$ cat src/rtl/tt_um_islam_ihfaz_mealy_tx_if.sv
// ============================================================================
// Module      : tt_um_islam_ihfaz_mealy_tx_if
// Description : Pin bundle between the frame transmitter and its host.
// Revision    : 1.0 - initial release
// ============================================================================
`default_nettype none

interface tt_um_islam_ihfaz_mealy_tx_if;
  logic       ena;
  logic [7:0] ui_in;
  logic [7:0] uo_out;
  logic [7:0] uio_in;
  logic [7:0] uio_out;
  logic [7:0] uio_oe;

  modport master (
    output ena,
    output ui_in,
    output uio_in,
    input  uo_out,
    input  uio_out,
    input  uio_oe
  );

  modport slave (
    input  ena,
    input  ui_in,
    input  uio_in,
    output uo_out,
    output uio_out,
    output uio_oe
  );
endinterface

`default_nettype wire

$ cat src/rtl/tt_um_islam_ihfaz_mealy_tx.sv
// ============================================================================
// Module      : tt_um_islam_ihfaz_mealy_tx
// Description : 4-deep FIFO feeding continuous 3-bit parity-marked frames.
// Revision    : 1.0 - initial release
// ============================================================================
`default_nettype none

module tt_um_islam_ihfaz_mealy_tx (
  input  logic                               clk,
  input  logic                               rst_n,
  tt_um_islam_ihfaz_mealy_tx_if.slave        bus
);

  localparam logic [1:0] SLOT_B0    = 2'd0;
  localparam logic [1:0] SLOT_B1    = 2'd1;
  localparam logic [1:0] SLOT_B2    = 2'd2;
  localparam logic [2:0] FIFO_DEPTH = 3'd4;
  localparam logic [2:0] IDLE_FRAME = 3'b000;

  logic [1:0] r_slot;
  logic [2:0] r_frame;
  logic [2:0] r_mem [4];
  logic [1:0] r_wr_ptr;
  logic [1:0] r_rd_ptr;
  logic [2:0] r_count;
  logic       r_overflow;

  logic       w_b0;
  logic       w_b1;
  logic       w_mark;
  logic       w_valid;
  logic       w_clr;
  logic       w_ready;
  logic       w_push;
  logic       w_load;
  logic       w_pop;
  logic [2:0] w_new_frame;
  logic       w_x;
  logic       w_frame_start;
  logic       w_z_exp;
  logic       unused_ok;

  assign w_b0    = bus.ui_in[0];
  assign w_b1    = bus.ui_in[1];
  assign w_mark  = bus.ui_in[2];
  assign w_valid = bus.ui_in[3];
  assign w_clr   = bus.ui_in[4];

  assign w_ready = (r_count < FIFO_DEPTH);
  assign w_push  = w_valid & w_ready;
  assign w_load  = (r_slot == SLOT_B2);
  // Pop looks at the registered count, so a word pushed on this edge into an
  // empty FIFO is never bypassed into the frame being loaded.
  assign w_pop   = w_load & (r_count != 3'd0);

  // Third bit makes b0^b1^b2 equal the mark, which is what the detector reports.
  assign w_new_frame = {w_b0, w_b1, w_b0 ^ w_b1 ^ w_mark};

  always_ff @(posedge clk or negedge rst_n) begin
    if (!rst_n) begin
      r_slot <= SLOT_B0;
    end else if (w_load) begin
      r_slot <= SLOT_B0;
    end else begin
      r_slot <= r_slot + 2'd1;
    end
  end

  always_ff @(posedge clk or negedge rst_n) begin
    if (!rst_n) begin
      r_frame <= IDLE_FRAME;
    end else if (w_load) begin
      r_frame <= w_pop ? r_mem[r_rd_ptr] : IDLE_FRAME;
    end
  end

  always_ff @(posedge clk) begin
    if (w_push) begin
      r_mem[r_wr_ptr] <= w_new_frame;
    end
  end

  always_ff @(posedge clk or negedge rst_n) begin
    if (!rst_n) begin
      r_wr_ptr <= 2'd0;
      r_rd_ptr <= 2'd0;
      r_count  <= 3'd0;
    end else begin
      if (w_push) begin
        r_wr_ptr <= r_wr_ptr + 2'd1;
      end
      if (w_pop) begin
        r_rd_ptr <= r_rd_ptr + 2'd1;
      end
      case ({w_push, w_pop})
        2'b10:   r_count <= r_count + 3'd1;
        2'b01:   r_count <= r_count - 3'd1;
        default: r_count <= r_count;
      endcase
    end
  end

  // A drop takes priority over a simultaneous clear.
  always_ff @(posedge clk or negedge rst_n) begin
    if (!rst_n) begin
      r_overflow <= 1'b0;
    end else if (w_valid && !w_ready) begin
      r_overflow <= 1'b1;
    end else if (w_clr) begin
      r_overflow <= 1'b0;
    end
  end

  always_comb begin
    w_x = r_frame[0];
    case (r_slot)
      SLOT_B0: w_x = r_frame[2];
      SLOT_B1: w_x = r_frame[1];
      default: w_x = r_frame[0];
    endcase
  end

  assign w_frame_start = (r_slot == SLOT_B0);
  assign w_z_exp       = (r_slot == SLOT_B2) & (^r_frame);

  assign bus.uo_out  = {r_overflow, r_count, w_ready, w_z_exp, w_frame_start, w_x};
  assign bus.uio_out = 8'h00;
  assign bus.uio_oe  = 8'h00;

  assign unused_ok = ^{1'b0, bus.ena, bus.ui_in[7:5], bus.uio_in};

endmodule

`default_nettype wire

$ cat src/flat_wrapper.sv
// flat-port wrapper written by rule: the top's interface ports become plain ports
module tt_um_islam_ihfaz_mealy_tx_flat 
  (clk, rst_n, bus_ena, bus_ui_in, bus_uio_in, bus_uo_out, bus_uio_out, bus_uio_oe);
  tt_um_islam_ihfaz_mealy_tx_if bus_i ();
  input  logic clk;
  input  logic rst_n;
  input wire logic [$bits(bus_i.ena)-1:0] bus_ena;
  input wire logic [$bits(bus_i.ui_in)-1:0] bus_ui_in;
  input wire logic [$bits(bus_i.uio_in)-1:0] bus_uio_in;
  output wire logic [$bits(bus_i.uo_out)-1:0] bus_uo_out;
  output wire logic [$bits(bus_i.uio_out)-1:0] bus_uio_out;
  output wire logic [$bits(bus_i.uio_oe)-1:0] bus_uio_oe;
  assign bus_i.ena = bus_ena;
  assign bus_i.ui_in = bus_ui_in;
  assign bus_i.uio_in = bus_uio_in;
  assign bus_uo_out = bus_i.uo_out;
  assign bus_uio_out = bus_i.uio_out;
  assign bus_uio_oe = bus_i.uio_oe;
  tt_um_islam_ihfaz_mealy_tx u_core (.clk(clk), .rst_n(rst_n), .bus(bus_i));
endmodule
$ cat config.mk
export PLATFORM = asap7
export DESIGN_NAME = tt_um_islam_ihfaz_mealy_tx_flat
export DESIGN_NICKNAME = d
export VERILOG_FILES = /design/src/rtl/tt_um_islam_ihfaz_mealy_tx_if.sv /design/src/rtl/tt_um_islam_ihfaz_mealy_tx.sv /design/src/flat_wrapper.sv
export SDC_FILE = /design/constraint.sdc
export NUM_CORES = 1
export LEC_CHECK = 0
export BUFFER_PORTS_ARGS = -buffer_cell BUFx2_ASAP7_75t_R
export CORE_ASPECT_RATIO = 1.25
export CORE_MARGIN = 1
export CORE_UTILIZATION = 26
export CORNER = TC
export DETAILED_ROUTE_END_ITERATION = 6
export MAX_ROUTING_LAYER = M5
export PLACE_DENSITY_LB_ADDON = 0.25
export SYNTH_ARGS = -nofsm -noshare
export SYNTH_HDL_FRONTEND = slang
export SYNTH_SLANG_ARGS = --single-unit
$ cat constraint.sdc
# times in ps, capacitances in fF
create_clock -name clk -period 580 [get_ports clk]
set_input_delay 87 -clock clk [delete_from_list [all_inputs] [get_ports clk]]
set_output_delay 87 -clock clk [all_outputs]
set_load 2 [all_outputs]
==> results of run 1 <==
[through the flow]
| step | hold WS [ps] | total power (µW) |
|---|---|---|
| global route | 29.9 | 235 |
| global placement | 66.0 | 200 |
| detailed placement | 65.9 | 200 |
| CTS | 30.7 | 227 |
| floorplan | 64.3 | 193 |
| finish | 31.1 | 225 |
[path summary, 6_finish.rpt]
| path | startpoint | end | depth (start not counted) |
|---|---|---|---|
| max in group asynchronous | rst_n | u_core.r_frame[0]$_DFFE_PN0P_ | 1 |
| min in group clk | bus_ui_in[4] | u_core.r_overflow$_DFFE_PN0P_ | 3 |
| min | rst_n | u_core.r_wr_ptr[0]$_DFFE_PN0P_ | 1 |
| max reg2reg | u_core.r_count[2]$_DFFE_PN0P_ | u_core.r_mem[3][0]$_DFFE_PP_ | 3 |
| min reg2reg | u_core.r_mem[1][1]$_DFFE_PP_ | u_core.r_mem[1][1]$_DFFE_PP_ | 2 |
| max | u_core.r_slot[0]$_DFF_PN0_ | bus_uo_out[0] | 4 |
[critical path, cell delays in order (launching register included)]
cell and delay [ps]:
DFFASRHQNx1 90, NAND2x1 13, OA211x2 37, AO21x1 22, BUFx2 21
[final cells by class]
| type | count | area [µm²] |
|---|---|---|
| Fill cell | 386 | 50.8 |
| Multi-Input combinational cell | 79 | 8.22 |
| Clock buffer | 4 | 0.423 |
| Tap cell | 70 | 2.04 |
| Sequential cell | 25 | 8.43 |
| Timing Repair Buffer | 14 | 1.02 |
| Inverter | 16 | 0.758 |
| Tie cell | 29 | 1.27 |
[placed cells by master, fill, tap and decap left out, drive strengths merged]
cell,synthesis,routed
AND2,6,6
AND3,2,2
AND4,2,2
AO21,11,11
AO22,1,1
AO222,1,1
AO32,2,2
AOI21,1,1
BUF,26,18
DFFASRHQN,13,13
DFFHQN,12,12
INV,16,16
NAND2,17,17
NOR2,8,8
OA21,8,8
OA211,6,6
OAI21,2,2
OR3,3,3
TIEHI,1,13
TIELO,1,16
XNOR2,8,8
XOR2,1,1
[routing by layer]
layer | wire (µm) | global-route usage (%) | vias up
M1 | - | - | 463
M2 | 123 | 6.81 | 635
M3 | 145 | 7.01 | 42
M4 | 13 | 0.770 | 20
M5 | 20 | 2.10 | 0
M6 | 0 | - | 0
M7 | 0 | - | -
[state kept, by name, indices dropped and copies added (netlist names)]
signal,flops
u_core.r_frame,3
u_core.r_count,3
u_core.r_slot,2
u_core.r_wr_ptr,2
u_core.r_overflow,1
u_core.r_mem,12
u_core.r_rd_ptr,2
[logic make-up (layout without fill, tap and decap cells)]
family	after synthesis	after routing	share of synthesized area [%]
buffers and inverters	42	34	14.7
AO/OA/AOI/OAI	32	32	17.2
other	2	29	0.446
AND/OR/NAND/NOR	38	38	17.4
flip-flops	25	25	42.9
XOR/XNOR	9	9	7.36
[power groups by stage]
| stage | Combinational (µW) | Sequential (µW) | Clock, µW |
|---|---|---|---|
| 2_1_floorplan | 85.7 | 107 | 0 |
| 3_3_place_gp | 85.3 | 114 | 0 |
| 3_5_place_dp | 86.0 | 114 | 0 |
| 4_1_cts | 86.1 | 112 | 29.1 |
| 5_1_grt | 90.6 | 114 | 30.4 |
| 6_report | 85.3 | 112 | 28.4 |
==> run summary, run 1 <==
The largest net degree at the start of global routing came out at 15. The register bit count reported by yosys is 25. The CTS tree is built. For this run, asynchronously set or reset flops after synthesis account for a little over half. The data arrival time of the critical path is 233 ps. The die covers around 110 µm². The antenna diode count came out at 0. The number of placed instances, taps included is between 200 and 250. The leakage power is around 0.015 µW. The source-to-sink clock delay at the later pin of the worst-skew pair came out at just over 50 ps. Yosys attributes the largest share of cell area to DFFASRHQNx1 (25%), DFFHQNx1 (18%), BUFx2 (8.2%), NAND2x1 (7.6%), XNOR2x2 (6.5%).

Summed over all nets, the switching power comes to 74.7 µW. The switching share of power came out at between 30% and 40%. The die width is roughly 9.8 µm. The number of maximum-capacitance violations came out at 0. The placed instance area came out at between 20 and 25 µm².

The gate count after technology mapping is 148. The power density over cell area came out at a little over 10,000 nW/µm². After detailed routing, the number of remaining DRC violations is 0. The final-layout setup total negative slack is 0 ps.

The slack of the worst reg-to-reg path is between 300 and 400 ps. The flow ran to the end, and the final reports show no timing, DRC or antenna violations. The worst hold path class is in2async.

During placement, the flow inserted port buffers numbering 14. In this run the standard cell core region covers ~73 µm². Setup repair after global routing left no endpoint under its margin.

The total standard cell area after synthesis is just under 20 µm². The count of instances resized after the clock tree is built is 0. The post-CTS repair timing setup buffer count came out at 0. Clock skew on the completed layout was measured at between 4 and 5 ps. The boundary pin count is 43. Data on the critical path is required at its endpoint by just under 500 ps.

After synthesis, the most frequently instantiated cells are BUFx2 (22), NAND2x1 (17), INVx1 (14). The layout-stage area growth over the synthesis result came out at 12.9%. The number of global-route vias before repair is 1,111. The worst path in the final design needs a cycle of 320 ps, including I/O delays and setup.

Buffers inserted during clock tree synthesis total 3. The largest buffer count on any clock path came out at 2. The critical path is of the reg2out type. The slew at the pin closest to its max-slew limit is just over 80 ps. The standard-cell row count is 35.

Once layout is complete, the cells apart from fillers number between 200 and 250. The top-area cell type share of the netlist area came out at about a quarter. Once detail routing completed, the nets flagged for antenna violations numbered 0. The peak ir drop on the vdd network came out at 1420 µV. The estimated wirelength of the detail-placed design is roughly 240 µm. The via-per-instance ratio came out at 4.89. Of the cells placed in the final design, the portion with a size suffix greater than 1 is 29.9%.

The post-detailed-routing wire length came out at 303 µm. The count of yosys warnings during synthesis came out at 1. The normalized max-slew margin came out at about three quarters.

The first detailed-routing pass ran for 2 iterations. The final core area utilization is a little under a third. The number of hold violations in the final report is 0. After layout, the worst setup slack is around 260 ps. Internal power comes to 151 µW. The power share of the clock group came out at 12.6%.

After synthesis, the netlist uses 27 different library cells. Of the total power, combinational logic draws 37.9%. The most numerous cell in the Yosys netlist is BUFx2. The global-route wire length before repair is around 500 µm.

The root cell of the clock tree is BUFx2. The max-slew violation count came out at 0. The fraction of power consumed by sequential logic is 49.6%. The number of design-rule violations left by the first detailed-router iteration is 10. After clock tree synthesis, the clock-pin slew on the worst setup and hold paths is roughly 42 ps. The worst-path maximum fanout is 7. The number of nets at the end of the flow is about 190. The share of the clock period used by the worst path after layout is between 50% and 60%. For this configuration, the core starts out at a cell density of 26.9%. The count of clock tree sinks came out at 25.

The biggest area contributor in the post-synthesis netlist is DFFASRHQNx1. The maximum level of the CTS H-tree came out at 1. Based on the critical path, the design can be clocked at up to about 3.1 GHz. The aggregate global-route resource usage came out at 4.45%. The die boundary height is about 12 µm. The routability-driven placement congestion ratio came out at 0.504. The most used flip-flop cell after synthesis is DFFASRHQNx1. The via total after detailed routing came out at around 1,200. For this run the aggregate overflow at the end of global routing stands at 0. The pre-CTS setup slack came out at about 320 ps.

The post-layout instance area came out at roughly 22 µm². Dividing the detail-routed wire length by the instance count gives between 1 and 1.5 µm. The sequential cell area fraction in the yosys report came out at between 40% and 50%. STA classifies the critical path endpoint as an output pin. The launching element type of the critical path is a flop. Setup violations remaining at the end of the flow were counted as 0. The average footprint of a synthesized cell came out at ~0.13 µm². The number of buffers inserted by hold repair at cts is 0.
Power figures use the tool's default switching activity.
==> run 2: changes to the inputs <==
==> constraint.sdc (replaced) <==
# times in ps, capacitances in fF
create_clock -name clk -period 270 [get_ports clk]
set_input_delay 40.5 -clock clk [delete_from_list [all_inputs] [get_ports clk]]
set_output_delay 40.5 -clock clk [all_outputs]
set_load 2 [all_outputs]
==> run 2 against run 1 <==
Cell area up 2.0%. Via count up 0.43%. Clock skew is 0.35 ps lower. Highest routed layer unchanged. Critical path depth did not move.
==> run summary, run 2 (same netlist as run 1, synthesis figures left out) <==
Run status: complete, no violations (unchanged). The boundary pin count came to 43 (unchanged). The via-per-instance ratio is 4.83 (was 4.89). The die width came to 9.77 µm (unchanged). The global-route wire length before repair is 502 µm (was 499 µm). The number of antenna-violating nets in the routed design was 0 (unchanged). The required time reported for the critical path endpoint came out at 230 ps (was 493 ps). The final total power was 486 µW (was 225 µW). The total of fill cells in the finished design came out at 393 (was 386). The clock skew after layout came to 4.64 ps (was 4.99 ps).

The die boundary height is 11.7 µm (unchanged). The number of global-route vias before repair is 1,131 (was 1,111). The CTS buffer count is 3 (unchanged). The slew at the pin closest to its max-slew limit is 83.2 ps (was 81.5 ps).

The CTS tree is built (unchanged). The power density over cell area is 21,500 nW/µm² (was 10,200 nW/µm²). The estimated wirelength of the detail-placed design is 241 µm (was 242 µm). The maximum level of the CTS H-tree was 1 (unchanged).

The starting utilization of the core area came out at 26.9% (unchanged). The antenna diode count came out at 0 (unchanged). The total overflow reported by the global router came out at 0 (unchanged). The via total after detailed routing is 1,165 (was 1,160). RSZ-0062 raised after global routing: true (was false). The register containing the most flip-flops in the final layout was u_core.r_mem (unchanged).

The data arrival time of the critical path came out at 225 ps (was 233 ps). The most common cell after layout, fill and taps aside is BUFx2. The routability-driven placement congestion ratio is 0.507 (was 0.504). The number of hold violations in the final report is 0 (unchanged). The number of design-rule violations left by the first detailed-router iteration came out at 6 (was 10). The share of layout cells above drive strength 1 came out at 31.6% (was 29.9%). The layout-stage area growth over the synthesis result is 15.2% (was 12.9%).

The number of maximum-capacitance violations came out at 0 (unchanged). The worst path needs around 270 ps of the cycle, external delays included. The maximum clock rate came out at between 3 and 4 GHz. The area of all sequential standard cells is 8.43 µm² (unchanged). The total DRC errors in the routed layout came to 0 (unchanged). The normalized max-slew margin came out at 74.0% (was 74.5%). The area of the die came out at 114 µm² (unchanged). The standard-cell row count was 35 (unchanged).

The count of clock tree sinks was 25 (unchanged). The peak ir drop on the vdd network is 3160 µV (was 1420 µV). Commonest cells after routing, fill and taps aside: BUFx2 (19), NAND2x1 (17), TIELOx1 (16) (was NAND2x1 (17), BUFx2 (17), TIELOx1 (16)).

The routed wirelength normalized by instance count was 1.29 µm (was 1.28 µm). The CTS clock-pin slew for the worst setup and hold paths is 43 ps (was 42 ps). The max-slew violation count is 0 (unchanged).

The iteration count of the initial detailed-routing pass is 2 (unchanged). The area of combinational cells with multiple inputs came out at 8.28 µm² (was 8.22 µm²). The leakage power came to 0.0153 µW (was 0.0145 µW). The root cell of the clock tree is BUFx2 (unchanged). The core box area is 73.0 µm² (unchanged). The launching element type of the critical path was a flop (unchanged).

The number of nets at the end of the flow is 191 (was 187). The post-layout instance area came out at 22.6 µm² (was 22.2 µm²). Biggest regs: u_core.r_mem (12), u_core.r_count (3), u_core.r_frame (3) (unchanged).

The type of element capturing the critical path is an output pin (unchanged). The worst-path maximum fanout is 2 (was 7). The largest buffer count on any clock path is 2 (unchanged). The flip-flop count of the largest register, all copies and words added came out at 12 (unchanged). The placed instance area came out at 21.7 µm² (unchanged).

The largest net degree at the start of global routing was 15 (unchanged). The count of buffers inserted at the top-level ports came to 14 (unchanged). The worst hold path class is in2reg (was in2async). The share of the clock period used by the worst path after layout is around 98%. The aggregate global-route resource usage is 4.47% (was 4.45%). The post-detailed-routing wire length is 310 µm (was 303 µm). The critical path class was reg2out (unchanged). The source-to-sink clock delay at the later pin of the worst-skew pair is 50 ps (was 51 ps). The slack of the worst reg-to-reg path came out at 30 ps (was 342 ps). The final-report setup violation count was 0 (unchanged).
==> run 2: cell types whose count changed in the layout (fill, tap and decap cells not counted) <==
cell    change
BUFx6f      +1
AND2x4      +1
BUFx3       +1
BUFx2       +2
AND2x2      -1
==> run 2: repair_timing <==
item                       in CTS  in global routing
setup buffers                   1                  0
gates cloned                    0                  0
setup endpoints to repair       2                  1
pin swaps                       1                  1
resized for setup               1                  2
hold endpoints to repair       13                  0
hold buffers                    3                  0
==> run 2: worst paths after layout <==
check	from	to	cells past startpoint
max in group asynchronous	rst_n	u_core.r_rd_ptr[0]$_DFFE_PN0P_	4
min in group asynchronous	rst_n	u_core.r_wr_ptr[0]$_DFFE_PN0P_	3
max	u_core.r_frame[1]$_DFFE_PN0P_	bus_uo_out[2]	4
min	bus_ui_in[4]	u_core.r_overflow$_DFFE_PN0P_	3
max reg2reg	u_core.r_count[2]$_DFFE_PN0P_	u_core.r_mem[3][0]$_DFFE_PP_	3
min reg2reg	u_core.r_mem[1][1]$_DFFE_PP_	u_core.r_mem[1][1]$_DFFE_PP_	2
==> run 2: worst max-delay path: stages, from the launching register on <==
cell and delay, ps:
DFFASRHQNx1 71, XNOR2x2 34, XNOR2x2 35, AND2x4 18, BUFx6f 16
==> run 2: per-stage QoR <==
step / std cells / setup slack, ps / TNS (ps) / utilization [%] / hold slack (ps)
floorplan: 175 / 46.7 / 0 / - / 19.3
global placement: 233 / 34.1 / 0 / 29.8 / 47.9
detailed placement: 233 / 32.6 / 0 / 29.8 / 48.3
CTS: 241 / 1.80 / 0 / 30.8 / 3.83
global route: 241 / -4.04 / -4.04 / 31.0 / 3.87
finish: 241 / 4.69 / 0 / 31.0 / 5.36
==> run 2: cell type report <==
type	instances	area share [%]
multi-input cells	79	36.6
inverters	16	3.35
flip-flops and latches	25	37.3
repair buffers	18	6.19
clock buffers	4	1.87
tie cells	29	5.61
well taps	70	9.03
==> run 2: power breakdown <==
group          leakage [µW]  switching [µW]  internal, µW
Combinational       0.00971            73.1           112
Sequential          0.00512            54.7           185
Clock              0.000512            33.5          27.1
==> run 2: layer usage <==
layer  global-route usage, %  wire, µm  vias to the layer above
M7                         -         0                        -
M6                         -         0                        0
M5                      2.10        20                        0
M4                     0.595         7                       19
M3                      7.06       151                       43
M2                      7.01       130                      632
M1                         -         -                      471
==> run 3: changes to the inputs <==
--- a/config.mk
+++ b/config.mk
@@ -6,7 +6,7 @@
 export NUM_CORES = 1
 export LEC_CHECK = 0
 export BUFFER_PORTS_ARGS = -buffer_cell BUFx2_ASAP7_75t_R
-export CORE_ASPECT_RATIO = 1.25
+export CORE_ASPECT_RATIO = 0.9
 export CORE_MARGIN = 1
 export CORE_UTILIZATION = 26
 export CORNER = TC
==> run 3 against run 2 <==
Register-to-register slack gained 4 ps. Power is 2.4% lower. Critical path depth is the same. Sequential share of layout area increased by 0.69 points. Combinational power increased by 5%. Count of clock-buffer cells in the layout fell by 1. Utilization fell by 0.95 points. Non-clock buffer count unchanged. Global-route usage decreased by 0.14 points. Flip-flop and latch count unchanged. Clock skew increased by 0.087 ps. Critical endpoint unchanged.
==> run summary, run 3 (same netlist as run 1, synthesis figures left out) <==
The total of fill cells in the finished design came out at 376 (was 393). The post-detailed-routing wire length came out at 294 µm (was 310 µm). The worst-case reg-to-reg path depth is 4 (was 3). The total DRC errors in the routed layout came out at 0 (unchanged). The area of combinational cells with multiple inputs is 8.28 µm² (unchanged). The worst hold path class is in2async (was in2reg). The routability-driven placement congestion ratio was 0.526 (was 0.507). The post-route minimum period came out at 264 ps (was 265 ps).

The CTS tree is built (unchanged). The boundary pin count came out at 43 (unchanged). The root cell of the clock tree was BUFx2 (unchanged). The largest buffer count on any clock path is 2 (unchanged). The most common cell after layout, fill and taps aside was NAND2x1 (was BUFx2). The maximum clock rate came out at 3.79 GHz (was 3.77 GHz). The area of the die is 114 µm² (about the same). The source-to-sink clock delay at the later pin of the worst-skew pair is 50 ps (about the same). The die boundary height is 10.2 µm (was 11.7 µm). The global-route wire length before repair came out at 479 µm (was 502 µm). The die width is 11.2 µm (was 9.77 µm). The total overflow reported by the global router came out at 0 (unchanged).

The aggregate global-route resource usage was 4.33% (was 4.47%). The slack of the worst reg-to-reg path came to 34 ps (was 30 ps). The area of all sequential standard cells came out at 8.43 µm² (unchanged). The longest individual stage delay on the worst path came out at 70 ps (was 71 ps). The number of hold violations in the final report is 0 (unchanged). The worst-path maximum fanout is 2 (unchanged). The antenna diode count came out at 0 (unchanged). The number of design-rule violations left by the first detailed-router iteration came out at 21 (was 6).

The critical path class was reg2out (unchanged). The power density over cell area came out at 21,400 nW/µm² (was 21,500 nW/µm²). Run status: complete, no violations (unchanged).

The estimated wirelength of the detail-placed design came out at 239 µm (was 241 µm). The number of global-route vias before repair came to 1,034 (was 1,131). The number of antenna-violating nets in the routed design came out at 0 (unchanged). The via total after detailed routing is 1,107 (was 1,165). The flip-flop count of the largest register, all copies and words added came to 12 (unchanged). The routed wirelength normalized by instance count is 1.27 µm (was 1.29 µm). The leakage power is 0.0153 µW (about the same). The start point of the critical path is u_core.r_frame[0]$_DFFE_PN0P_ (was u_core.r_frame[1]$_DFFE_PN0P_).

The final core area utilization came to 30.0% (was 31.0%). The highest-delay cell along the critical path is DFFASRHQNx1 (unchanged). The share of layout cells above drive strength 1 came out at 31.0% (was 31.6%). The core box area is 73.9 µm² (was 73.0 µm²).

The largest net degree at the start of global routing was 14 (was 15). The number of maximum-capacitance violations is 0 (unchanged). The count of clock tree sinks came to 25 (unchanged). The number of nets at the end of the flow was 191 (unchanged). The share of the clock period used by the worst path after layout is 97.7% (was 98.3%). The peak ir drop on the vdd network came out at 4180 µV (was 3160 µV). The required time reported for the critical path endpoint came out at 230 ps (about the same). The maximum level of the CTS H-tree is 1 (unchanged).

The type of element capturing the critical path was an output pin (unchanged). The origin of the critical flop-to-flop path is u_core.r_count[2]$_DFFE_PN0P_ (unchanged). The via-per-instance ratio is 4.79 (was 4.83). The CTS buffer count came out at 3 (unchanged). The launching element type of the critical path is a flop (unchanged). The data arrival time of the critical path is 223 ps (was 225 ps). The CTS clock-pin slew for the worst setup and hold paths came out at 41 ps (was 43 ps). The cell repeated most along the worst path is XNOR2x2 (unchanged). The starting utilization of the core area came out at 26.5% (was 26.9%). The max-slew violation count is 0 (unchanged).

Biggest regs: u_core.r_mem (12), u_core.r_count (3), u_core.r_frame (3) (unchanged). The iteration count of the initial detailed-routing pass is 4 (was 2). The slew at the pin closest to its max-slew limit is 79.4 ps (was 83.2 ps).

The endpoint of the lowest-slack register-to-register path was u_core.r_mem[3][0]$_DFFE_PP_ (unchanged). The clock skew after layout is 4.73 ps (was 4.64 ps). The final-report setup violation count came out at 0 (unchanged).

The layout-stage area growth over the synthesis result came to 13.1% (was 15.2%). The count of buffers inserted at the top-level ports is 14 (unchanged). The normalized max-slew margin is 75.2% (was 74.0%). The final total power is 474 µW (was 486 µW). The standard-cell row count is 30 (was 35). Commonest cells after routing, fill and taps aside: NAND2x1 (17), TIELOx1 (16), BUFx2 (16) (was BUFx2 (19), NAND2x1 (17), TIELOx1 (16)). Cell-by-cell listing of the critical path: XNOR2x2, XNOR2x2, AND2x4, BUFx6f (unchanged).

The register containing the most flip-flops in the final layout is u_core.r_mem (unchanged).
==> run 3: metal layers <==
layer	part of all wire (%)	GRT usage (%)	wire (µm)
M7	0	-	0
M4	5.8	1.24	17
M6	0	-	0
M5	5.8	1.45	17
M2	47	7.96	137
M3	41	5.72	121
==> run 3: per-stage QoR <==
| stage | area (µm²) | setup TNS (ps) | setup slack [ps] | hold WS [ps] | instances |
|---|---|---|---|---|---|
| after floorplan | 20.8 | 0 | 46.7 | 19.3 | 175 |
| after global placement | 21.6 | 0 | 37.1 | 47.9 | 225 |
| after detailed placement | 21.6 | 0 | 37.4 | 48.2 | 225 |
| after CTS | 22.0 | 0 | 0.644 | 1.76 | 231 |
| after global routing | 22.2 | -0.356 | -0.356 | 0.236 | 231 |
| final | 22.2 | 0 | 6.31 | 1.23 | 231 |
==> run 3: area by class of cell <==
cell class	instances	share of cell area [%]
clock inverter	1	0.197
inverter	16	3.42
tap	60	7.88
tie	29	5.72
timing repair buffer	18	6.50
sequential	25	38.0
multi-input combinational	79	37.3
clock buffer	3	0.986
==> run 3: worst max-delay path by stage <==
stage	endpoint	slack [ps]	cells past startpoint
detailed placement	u_core.r_mem[3][0]$_DFFE_PP_	37	3
global placement	u_core.r_mem[3][0]$_DFFE_PP_	37	3
finish	bus_uo_out[2]	6	4
global route	bus_uo_out[2]	-0.4	4
floorplan	u_core.r_mem[3][0]$_DFFE_PP_	47	5
CTS	bus_uo_out[2]	0.6	4
==> run 3: report_power, final <==
group	switching (µW)	internal, µW	total [µW]
clock	31.8	12.3	44.1
sequential	50.9	185	236
combinational	77.8	116	194
total	160	314	474
==> run 3: critical path, delay by kind of cell (launching register included) <==
family                 cells  cell delay [ps]
buffers and inverters      1               16
flip-flops                 1               70
XOR/XNOR                   2               69
AND/OR/NAND/NOR            1               18
==> run 3: repair_timing <==
item,CTS,global route
gates resized for setup,0,4
pin swaps,0,2
hold buffers,1,0
hold endpoints to repair,13,0
setup buffers,1,0
setup endpoints to repair,1,2
